## src/rtl/keypad_entry_ctrl.sv

```systemverilog
// keypad_entry_ctrl
// Sequences the decimal-to-BCD keypad encoder for the microwave front panel.
// It debounces the encoder loadn strobe and shifts each accepted BCD digit
// into an MM:SS entry register (digit 0 = seconds ones).
// Entry is frozen while cooking (lock) and cleared by cancel.
// Optional build macro SEC_CLAMP_EN: the seconds field of time_bcd is shown
// as 59 whenever the raw seconds value exceeds 59. The internal register
// still keeps the raw digits.
module keypad_entry_ctrl #(
    parameter int DIGITS       = 4,
    parameter int DEBOUNCE_CYC = 4
) (
    input  logic                         clk,
    input  logic                         clearn,
    input  logic [3:0]                   key_bcd,
    input  logic                         key_loadn,
    input  logic                         lock,
    input  logic                         cancel,
    output logic                         enc_enable,
    output logic [4*DIGITS-1:0]          time_bcd,
    output logic [$clog2(DIGITS+1)-1:0]  digit_count,
    output logic                         key_accept,
    output logic                         entry_full
);

    localparam int CNT_W = $clog2(DIGITS + 1);
    localparam int DB_W  = $clog2(DEBOUNCE_CYC + 1);

    typedef enum logic [2:0] {
        IDLE,
        PRESS,
        ACCEPT,
        RELEASE,
        LOCKED
    } state_t;

    state_t              state;
    state_t              state_next;
    logic [DB_W-1:0]     deb_cnt;
    logic [DB_W-1:0]     deb_next;
    logic [DB_W-1:0]     deb_inc;
    logic                do_shift;
    logic                do_clear;
    logic                enable_next;
    logic [4*DIGITS-1:0] time_raw;

    assign deb_inc    = deb_cnt + DB_W'(1);
    assign entry_full = (digit_count == CNT_W'(DIGITS));

    // State register and debounce counter
    always_ff @(posedge clk or negedge clearn) begin
        if (!clearn) begin
            state   <= IDLE;
            deb_cnt <= '0;
        end else begin
            state   <= state_next;
            deb_cnt <= deb_next;
        end
    end

    // Next-state logic; lock overrides everything and cancel overrides a pending accept
    always_comb begin
        state_next = state;
        deb_next   = deb_cnt;
        do_shift   = 1'b0;
        do_clear   = cancel;

        case (state)
            IDLE: begin
                if (!key_loadn) begin
                    if (DEBOUNCE_CYC == 1) begin
                        state_next = ACCEPT;
                        deb_next   = '0;
                    end else begin
                        state_next = PRESS;
                        deb_next   = DB_W'(1);
                    end
                end
            end
            PRESS: begin
                if (key_loadn) begin
                    state_next = IDLE;
                    deb_next   = '0;
                end else if (deb_inc == DB_W'(DEBOUNCE_CYC)) begin
                    state_next = ACCEPT;
                    deb_next   = '0;
                end else begin
                    deb_next = deb_inc;
                end
            end
            ACCEPT: begin
                if ((key_bcd <= 4'd9) && !entry_full) begin
                    do_shift = 1'b1;
                end
                state_next = RELEASE;
                deb_next   = '0;
            end
            RELEASE: begin
                if (!key_loadn) begin
                    deb_next = '0;
                end else if (deb_inc == DB_W'(DEBOUNCE_CYC)) begin
                    state_next = IDLE;
                    deb_next   = '0;
                end else begin
                    deb_next = deb_inc;
                end
            end
            LOCKED: begin
                if (!lock) begin
                    state_next = RELEASE;
                    deb_next   = '0;
                end
            end
            default: begin
                state_next = IDLE;
                deb_next   = '0;
            end
        endcase

        if (cancel) begin
            state_next = IDLE;
            deb_next   = '0;
            do_shift   = 1'b0;
        end

        if (lock) begin
            state_next = LOCKED;
            deb_next   = '0;
            do_shift   = 1'b0;
        end

        enable_next = !lock && (state_next != LOCKED);
    end

    // Entry register, digit counter, accept pulse and registered encoder enable
    always_ff @(posedge clk or negedge clearn) begin
        if (!clearn) begin
            time_raw    <= '0;
            digit_count <= '0;
            key_accept  <= 1'b0;
            enc_enable  <= 1'b0;
        end else begin
            key_accept <= do_shift;
            enc_enable <= enable_next;
            if (do_clear) begin
                time_raw    <= '0;
                digit_count <= '0;
            end else if (do_shift) begin
                time_raw    <= {time_raw[4*DIGITS-5:0], key_bcd};
                digit_count <= digit_count + CNT_W'(1);
            end
        end
    end

`ifdef SEC_CLAMP_EN
    // Present the seconds field as 59 when the raw tens-of-seconds digit is 6 or more
    always_comb begin
        time_bcd = time_raw;
        if (time_raw[7:4] > 4'd5) begin
            time_bcd[7:0] = 8'h59;
        end
    end
`else
    assign time_bcd = time_raw;
`endif

endmodule

```

## config.mk

```make
export PLATFORM = ihp-sg13g2
export DESIGN_NAME = keypad_entry_ctrl
export DESIGN_NICKNAME = d
export VERILOG_FILES = /design/src/rtl/keypad_entry_ctrl.sv
export SDC_FILE = /design/constraint.sdc
export NUM_CORES = 1
export LEC_CHECK = 0
export BUFFER_PORTS_ARGS = -buffer_cell sg13g2_buf_4
export CAP_MARGIN = 10
export CORE_ASPECT_RATIO = 0.6
export CORE_MARGIN = 20
export CORE_UTILIZATION = 30
export DETAILED_ROUTE_END_ITERATION = 6
export PLACE_DENSITY = 0.56
export SLEW_MARGIN = 20
export SYNTH_ARGS = -nofsm -noshare
export SYNTH_HDL_FRONTEND = slang
export SYNTH_SLANG_ARGS = --single-unit
```

## constraint.sdc

```tcl
create_clock -name clk -period 1.5 [get_ports clk]
set_input_delay 0.15 -clock clk [delete_from_list [all_inputs] [get_ports clk]]
set_output_delay 0.15 -clock clk [all_outputs]
set_load 0.005 [all_outputs]
```

# After elaboration in Yosys (flattened, before gate mapping)
# Index checks and enable logic that the tools add are counted.
# totals
output_inout_bits	22
wordCells	47
input_bits	9
ff_bits	27
# classes
magnitude_cmp	1
reduce_logical	7
eq_ne	8
muxes	23
add_sub_neg	2
# ops
operator	n
3-bit 2-to-1 mux	15
16-bit 2-to-1 mux	2
3-bit case mux with 4 select lines	1
3-bit equality test, second input constant	3
3-bit case mux with 3 select lines	1
3-bit by 1-bit adder with 3-bit output, second input constant	2
3-bit by 2-bit equality test with 1-bit output, second input constant	2
4-bit <= comparator, second input constant	1
1-bit 2-to-1 mux	4
4-bit != test, second input constant	1
3-bit by 1-bit equality test with 1-bit output, second input constant	1
3-bit logical NOT	1
3-bit != test, second input constant	1
1-bit logical AND	2
1-bit logical NOT	2
2-bit nonzero test	1
2-bit OR reduction	1

# Logic depth before layout (Yosys ltp)
# Gate-level depths: netlist of run 1.
# depth
ltp_word	9
ltp_mapped	6
ltp_nobuf	4

# Least setup slack after synthesis of run 1
# OpenSTA, ideal clock, no wires.
# synth_timing
kind	reg-to-reg
start	register state[1]
end	register time_raw[5], in the netlist time_bcd[5]
t_arrival_ns	1.154
period_less_slack_ns	1.276
path_slack_ns	0.224
n_path_buf	2
setup_ns	0.122
required_ns	1.378
path_stages_with_launch	7
path_cell_list	dfrbpq_1 > buf_16 > nor2b_2 > nand2_2 > nor4_2 > buf_8 > mux2_1
# synth_via
elab_chain_len	5
# synth_rtl
element	line	source
start: declaration	37	state_t state;
start signal: assignment	56	state <= state_next;
3-bit by 2-bit equality test with 1-bit output	68	case (state)
1-bit 2-to-1 mux	68	
1-bit 2-to-1 mux	120	if (cancel) begin
1-bit 2-to-1 mux	126	if (lock) begin
2-bit nonzero test (no source line)	--	
end signal: assignment	149	time_raw <= {time_raw[4*DIGITS-5:0], key_bcd};
end: declaration	45	logic [4*DIGITS-1:0] time_raw;
# Every way passes these cells.
# A chain may end at the register's enable or synchronous reset.

# Worst setup path in the final report of run 1
# layout_timing
start	register state[1]
end	register digit_count[0]
# layout_via
elab_chain_len	5
# layout_rtl
element	line	source
3-bit by 2-bit equality test with 1-bit output	68	
1-bit 2-to-1 mux	68	
1-bit 2-to-1 mux	120	
1-bit 2-to-1 mux	126	
2-bit nonzero test (no source line)	--	
end signal: assignment	150	digit_count <= digit_count + CNT_W'(1);
end: declaration	21	output logic [$clog2(DIGITS+1)-1:0] digit_count,
# Every way passes these cells.

==> out/qor.txt, run 1 <==
Cts bufs inserted: 5
CTS sink count: 27
Synth top area cells: dfrbpq_1 54%, mux2_1 8.2%, nor2b_1 7.8%
Clk pwr share: 0.207
Area of the mapped netlist: 2429 um^2
Final net count: 171
Final setup vio count: 0
Max-slew violation count: 0
Hold Crit Class: in -> reg
Post-cts hold buffer count: 0
Mean area per synthesized cell: 20.25 um^2
Most frequent cell after synthesis: dfrbpq_1
Die Footprint: 17,130 um^2
Yosys top cell by area: dfrbpq_1
Final Hold Vio Count: 0
Final wirelength: 4149 um
CP max-delay cell: dfrbpq_1
Combinational share of power: 0.055
Crit share post-route: 0.7791
Clock Path Buffers: 2
# port buffers: 30
Sequential share of power: 0.738
Io pins: 31
DR WL Metal3: 2001 um
Clock skew: 0.003064 ns
Max Cap Viol: 0
Hold slack: 0.06251 ns
Top routing layer in use: Metal3
Crit path time final: 1.169 ns
Library cells used by synthesis: 30
TNS Setup: 0 ns
Post-cts sizing count: 0
Crit-path max FO: 7
Post-DRT Antenna Nets: 0
Worst path max stage delay: 0.24 ns
Tapcell Cnt: 0
Metal2 Wirelength: 2148 um
Slew HR: 0.9122
Initial antenna violation count: 0
GPL Wtd Cong: 0.4760
PD cells: 455.1 nW/um^2
Gr ovfl total: 0
Ys flop type: dfrbpq_1
H-tree levels: 2
WP buf/inv: 1
Worst path required time: 1.58 ns
Mapped Cells: 120
Die Y: 109.7 um
Sw Share: 0.1455
Seq/Total Area, Yosys: 0.5444
Yosys warning total: 1
Die width: 156.2 um
Std cell rows: 17
Clock root buffer: buf_4
Post-CTS Setup Inserts: 0
HPWL Detailed: 3391 um
CP arrival: 1.25 ns
# fillers: 450
Ant. Diodes: 0
Clock transition at the registers of the reported paths: 0.05 ns
CP top delay family: simple AND/OR/NAND/NOR gates
Internal power: 1.137 mW
TritonCTS clock tree: done
Type of origin of the critical path: flop
1st-iter DRT viols: 33
Worst skew pair latency: 0.20 ns
Core Area: 7434 um^2
Via density per instance: 5.776
RSZ-0062 raised after global routing: no
Syn_nets: 129
Slew of the pin with the lowest slew margin: 0.2202 ns
Static Leak: 301.8 nW
Kind of critical path: reg -> reg
DR pass1 iterations: 3
Maximum clock rate: 855.7 MHz
FF+latch count, synth: 27
Commonest cells post-synth: 27 x dfrbpq_1, 21 x nor2b_1, 11 x mux2_1, 9 x nor2_1, 7 x mux2_2
Drt wl/cell: 25.77 um
Sw power: 0.1936 mW
Residual DRC count: 0
Post-synth top area share: 0.5444
Worst Setup End Kind: flop
Outcome: complete, no violations
Cells along the critical path: nor2b_2 > nand2_2 > nor4_2 > buf_1 > mux2_1
Worst VDD drop: 0.002888 V
Synth-to-Final Area Change: 20.39%
Vias in the first global route: 1,067
Metal4 wire len: 0 um
GR Util All Layers: 0.03570
Vias: 930
First-pass GRT wire length: 6782 um
Starting Density: 0.3268
Fraction of layout cells with a size suffix above 1: 0.2981
Final core occ: 0.3935
Number of max-fanout violations in the final report: 0
Largest net degree at the start of global routing: 9
==> kinds of logic after synthesis <==
group                     after synthesis  synth area share
buffers and inverters                  10           0.04929
DFF                                    27            0.5444
and+or+nand+nor                        51            0.1994
xor gates and xnor gates                5           0.02987
AOI/OAI and AO/OA                       9           0.03734
muxes                                  18            0.1397
==> path summary, 6_finish.rpt <==
check	from	endpoint	slack, ns	depth (start not counted)
worst min-delay path	lock	state[2]	0.06	1
worst max register to register	state[1]	digit_count[0]	0.33	5
max in group asynchronous	clearn	time_bcd[12]	1.05	2
worst min register to register	deb_cnt[2]	deb_cnt[2]	0.28	2
min in group asynchronous	clearn	time_bcd[11]	0.16	1
worst max-delay path	state[1]	digit_count[0]	0.33	5
==> layer usage <==
| metal | vias to the layer above | track usage |
|---|---|---|
| Metal2 | 426 | 0.08188 |
| Metal5 | - | 0 |
| Metal1 | 504 | - |
| Metal3 | 0 | 0.06278 |
| Metal4 | 0 | 0 |
==> area by class of cell <==
cell class | count | area, um^2 | share of cell area
Sequential cell | 27 | 1323 | 0.4522
Multi-Input combinational cell | 83 | 987.0 | 0.3375
Timing Repair Buffer | 41 | 515.3 | 0.1762
Clock buffer | 5 | 72.58 | 0.02481
Inverter | 4 | 21.77 | 0.007444
Clock inverter | 1 | 5.443 | 0.001861
==> layout by cell type, fill, tap and decap left out, drive strengths merged <==
master	netlist	final
nor2	9	9
inv	4	5
a21o	1	1
nand4	2	2
nand2	3	3
a221oi	1	1
o21ai	3	3
mux2	18	18
a21oi	4	4
nor4	2	2
and2	1	1
nor2b	22	22
nand3b	1	1
nand2b	1	1
nand3	3	3
nor3	2	2
and3	1	1
buf	6	46
or2	4	4
xnor2	3	3
xor2	2	2
dfrbpq	27	27
==> power by group through the flow <==
stage,Sequential [mW],Combinational (mW),Clock [mW]
after global placement,0.995,0.0735,0
after CTS,0.981,0.0745,0.289
after global routing,0.981,0.0820,0.314
final,0.982,0.0732,0.276
after floorplan,0.995,0.0451,0
after detailed placement,0.996,0.0740,0
==> registers in the layout, indices dropped and copies added (netlist names) <==
signal / flops
state: 3
time_bcd: 16
enc_enable: 1
key_accept: 1
digit_count: 3
deb_cnt: 3
==> per-stage QoR <==
stage	cells	cell area (um^2)	worst slack [ns]	power, mW
2_1_floorplan	120	2429	0.2239	1.040
3_3_place_gp	155	2847	0.3692	1.069
3_5_place_dp	155	2847	0.3196	1.070
4_1_cts	161	2925	0.3209	1.345
5_1_grt	161	2925	0.2275	1.376
6_report	161	2925	0.3314	1.331
Power figures use the tool's default switching activity.
==> run 2: changes to the inputs <==
==> constraint.sdc (replaced) <==
create_clock -name clk -period 1.2 [get_ports clk]
set_input_delay 0.12 -clock clk [delete_from_list [all_inputs] [get_ports clk]]
set_output_delay 0.12 -clock clk [all_outputs]
set_load 0.005 [all_outputs]
==> run 2 against run 1 <==
  * Fmax rose by 7.8%
  * Final cell count rose by 0.62%
  * Wire length up 2.6%
  * Register-to-register slack worse by 0.22 ns
  * Total power up 25%
  * Combinational power rose by 31%
  * Critical path depth stayed put
  * First-iteration DRC count up 24%
  * Core utilization grew 0.17 points
  * Hold slack got worse by 0.026 ns
==> out/qor.txt, run 2 (same netlist as run 1, synthesis figures left out) <==
Number of max-fanout violations in the final report: 0
Worst Setup End Kind: flop
Clock transition at the registers of the reported paths: 0.05 ns
Crit path time final: 1.084 ns
Max-slew violation count: 0
Via density per instance: 5.914
Vias in the first global route: 1,082
Final setup vio count: 0
Largest net degree at the start of global routing: 9
Slew HR: 0.9082
Final wirelength: 4255 um
GPL Wtd Cong: 0.4767
Clock Path Buffers: 2
Post-DRT Antenna Nets: 0
R2r setup slk: 0.12 ns
Kind of critical path: reg -> reg
Outcome: complete, no violations
Final Hold Vio Count: 0
Tapcell Cnt: 0
R2r startpoint: state[2]
Final core occ: 0.3952
Initial antenna violation count: 0
# fillers: 455
Die Footprint: 17,130 um^2
TNS Setup: 0 ns
Clock root buffer: buf_4
Core Area: 7434 um^2
Cts bufs inserted: 5
Maximum clock rate: 922.4 MHz
HPWL Detailed: 3399 um
Slew of the pin with the lowest slew margin: 0.2302 ns
CTS sink count: 27
Area of the multi-input gates: 987.0 um^2
DR pass1 iterations: 4
Die Y: 109.7 um
Die width: 156.2 um
Starting Density: 0.3268
Crit share post-route: 0.9035
Dpl cells: 156
1st-iter DRT viols: 41
Worst hold path startpoint: lock
Std cell rows: 17
Post-CTS Setup Inserts: 0
Worst path required time: 1.28 ns
PD cells: 567.3 nW/um^2
GR Util All Layers: 0.03657
Synth-to-Final Area Change: 20.91%
Crit-path max FO: 8
Static Leak: 299.4 nW
# port buffers: 30
First-pass GRT wire length: 6984 um
Crit path from: state[2]
Fraction of layout cells with a size suffix above 1: 0.3148
Post-cts sizing count: 0
Hold Crit Class: in -> reg
Residual DRC count: 0
Final net count: 172
Commonest non-fill, non-tap cell in the layout: buf_4
H-tree levels: 2
Register Area: 1325 um^2
Largest register FFs: 16
Gr ovfl total: 0
Io pins: 31
CP arrival: 1.16 ns
Most frequent cells in the layout: 35 x buf_4, 26 x dfrbpq_1, 21 x nor2b_1
Clock skew: 0.004152 ns
Drt wl/cell: 26.27 um
RSZ-0062 raised after global routing: no
Max Cap Viol: 0
Ant. Diodes: 0
Worst skew pair latency: 0.19 ns
Worst VDD drop: 0.007204 V
TritonCTS clock tree: done
Post-cts hold buffer count: 0
Final cell count without fillers: 162
Vias: 958
Type of origin of the critical path: flop
run 2: cell types whose count changed in the layout (fill, tap and decap cells not counted), sizes merged:
cell,change
buf,+1
run 2: per-layer routing:
layer   up-vias  global-route usage  wire [um]
Metal1      506                   -          -
Metal2      441             0.09274       2324
Metal3       11             0.05740       1899
Metal4        0                   0         32
Metal5        -                   0          0
run 2: worst paths after layout:
kind / end / depth (start not counted)
min: state[2] / 1
max: time_bcd[11] / 5
min in group asynchronous: state[0] / 1
max in group asynchronous: time_bcd[0] / 2
min reg2reg: deb_cnt[2] / 2
max reg2reg: time_bcd[11] / 5
run 2: worst max-delay path: stages, from the launching register on:
cell	delay, ns
dfrbpq_1	0.23
nor2b_2	0.12
nand2_2	0.08
nor4_2	0.15
buf_2	0.19
mux2_2	0.20
run 2: final cells by class:
cell class | count | area share
sequential | 27 | 0.4509
multi-input combinational | 83 | 0.3360
timing repair buffer | 42 | 0.1791
clock buffer | 5 | 0.02471
inverter | 4 | 0.007412
clock inverter | 1 | 0.001853
run 2: power by group:
group | internal [mW] | switching (mW) | total, mW
logic | 0.0445 | 0.0510 | 0.0956
clock network | 0.157 | 0.187 | 0.344
registers | 1.22 | 0.00548 | 1.23
total | 1.42 | 0.243 | 1.67
run 2: stage by stage:
step	setup slack, ns	hold WS (ns)	power [mW]	cell area [um^2]
final	0.1158	0.03642	1.667	2938
after global routing	0.03992	0.02032	1.716	2938
after CTS	0.1125	0.02970	1.677	2938
after detailed placement	0.1100	0.2381	1.340	2859
after global placement	0.1304	0.2363	1.337	2859
after floorplan	-0.04999	0.1522	1.301	2431
==> run 3: changes to the inputs <==
--- a/config.mk
+++ b/config.mk
@@ -12,6 +12,7 @@
 export CORE_UTILIZATION = 30
 export DETAILED_ROUTE_END_ITERATION = 6
 export PLACE_DENSITY = 0.56
+export RECOVER_POWER = 100
 export SLEW_MARGIN = 20
 export SYNTH_ARGS = -nofsm -noshare
 export SYNTH_HDL_FRONTEND = slang
==> run 3 against run 2 <==
  * Core utilization is 0.29 points lower
  * Combinational power down 3.2%
  * Count of clock-buffer cells in the layout stayed put
  * Cell area is 0.74% lower
  * Clock power about the same
  * Via count increased by 0.94%
  * Global-route usage is the same
  * Final cell count unchanged
  * Fmax fell by 0.21%
  * Clock skew barely moved
  * First-iteration DRC count up 2.4%
==> out/qor.txt, run 3 (same netlist as run 1, synthesis figures left out) <==
Slew of the pin with the lowest slew margin: 0.2798 ns
CP arrival: 1.17 ns
Crit share post-route: 0.9054
Post-cts sizing count: 0
Drt wl/cell: 26.35 um
Largest net degree at the start of global routing: 9
Cells along the critical path: nor2b_2 > nand2_2 > nor4_2 > buf_2 > mux2_2
WP buf/inv: 1
Worst path required time: 1.28 ns
Post-DRT Antenna Nets: 0
Most frequent cells in the layout: 26 x dfrbpq_1, 21 x nor2b_1, 21 x dlygate4sd2_1
Largest register FFs: 16
CTS sink count: 27
# port buffers: 30
# fillers: 458
Final wirelength: 4268 um
CP max-delay cell: dfrbpq_1
Cts bufs inserted: 5
Via density per instance: 5.969
Commonest non-fill, non-tap cell in the layout: dfrbpq_1
TritonCTS clock tree: done
Worst path max stage delay: 0.23 ns
Gr ovfl total: 0
Tapcell Cnt: 0
Vias in the first global route: 1,082
Outcome: complete, no violations
PD cells: 570.0 nW/um^2
Fraction of layout cells with a size suffix above 1: 0.1667
Hold slack: 0.09251 ns
CP top delay family: simple AND/OR/NAND/NOR gates
RSZ-0062 raised after global routing: no
Final net count: 172
Post-cts hold buffer count: 0
Final Power: 1.662 mW
Final cell count without fillers: 162
Ant. Diodes: 0
DR pass1 iterations: 4
Max-slew violation count: 0
GPL Wtd Cong: 0.4767
Starting Density: 0.3268
Clock transition at the registers of the reported paths: 0.05 ns
Slew HR: 0.8884
Initial antenna violation count: 0
Type of origin of the critical path: flop
H-tree levels: 2
Residual DRC count: 0
First-pass GRT wire length: 6984 um
Vias: 967
Die Footprint: 17,130 um^2
Static Leak: 296.2 nW
Worst VDD drop: 0.005370 V
GR Util All Layers: 0.03657
Std cell rows: 17
Maximum clock rate: 920.4 MHz
Io pins: 31
Final core occ: 0.3922
Core Area: 7434 um^2
Dpl cells: 156
Clock root buffer: buf_4
1st-iter DRT viols: 42
Max Cap Viol: 0
Crit-path max FO: 8
Final setup vio count: 0
Synth-to-Final Area Change: 20.01%
Clock Path Buffers: 2
Die width: 156.2 um
Clock skew: 0.003718 ns
Final Hold Vio Count: 0
Number of max-fanout violations in the final report: 0
Die Y: 109.7 um
Kind of critical path: reg -> reg
Crit path time final: 1.086 ns
Worst skew pair latency: 0.19 ns
Post-CTS Setup Inserts: 0
Worst Setup End Kind: flop
Hold Crit Class: in -> reg
HPWL Detailed: 3399 um
## run 3: metal layers
layer   vias up  GRT usage  routed length (um)
Metal3       11    0.05740                1900
Metal1      507          -                   -
Metal5        -          0                   0
Metal4        0          0                  24
Metal2      449    0.09274                2343
## run 3: final cells by class
cell class / instances / area [um^2] / share of cell area
Clock inverter: 1 / 5.443 / 0.001867
Timing Repair Buffer: 42 / 511.7 / 0.1755
Inverter: 4 / 21.77 / 0.007467
Multi-Input combinational cell: 83 / 979.8 / 0.3360
Sequential cell: 27 / 1325 / 0.4543
Clock buffer: 5 / 72.58 / 0.02489
## run 3: worst reg2reg max path, stage delays in order (launching register included)
cell	delay (ns)
dfrbpq_1	0.23
nor2b_2	0.12
nand2_2	0.08
nor4_2	0.15
buf_2	0.20
mux2_2	0.20
## run 3: power by group
group	switching [mW]	total, mW	internal [mW]
sequential	0.00514	1.23	1.22
combinational	0.0508	0.0925	0.0417
clock	0.185	0.342	0.157
## run 3: metrics by stage
step | area [um^2] | worst slack (ns) | setup TNS, ns
after floorplan | 2431 | -0.04999 | -0.4996
after global placement | 2859 | 0.1304 | 0
after detailed placement | 2859 | 0.1100 | 0
after CTS | 2938 | 0.1125 | 0
after global routing | 2916 | 0.03954 | 0
final | 2916 | 0.1135 | 0
## run 3: path summary, 6_finish.rpt
kind | slack [ns] | to | from | depth (start not counted)
setup / recovery | 0.11 | time_bcd[12] | state[2] | 5
hold / removal | 0.09 | state[2] | lock | 1
setup reg to reg | 0.11 | time_bcd[12] | state[2] | 5
hold reg to reg | 0.27 | deb_cnt[2] | deb_cnt[2] | 2
max in group asynchronous | 0.68 | time_bcd[0] | clearn | 2
min in group asynchronous | 0.22 | state[0] | clearn | 1
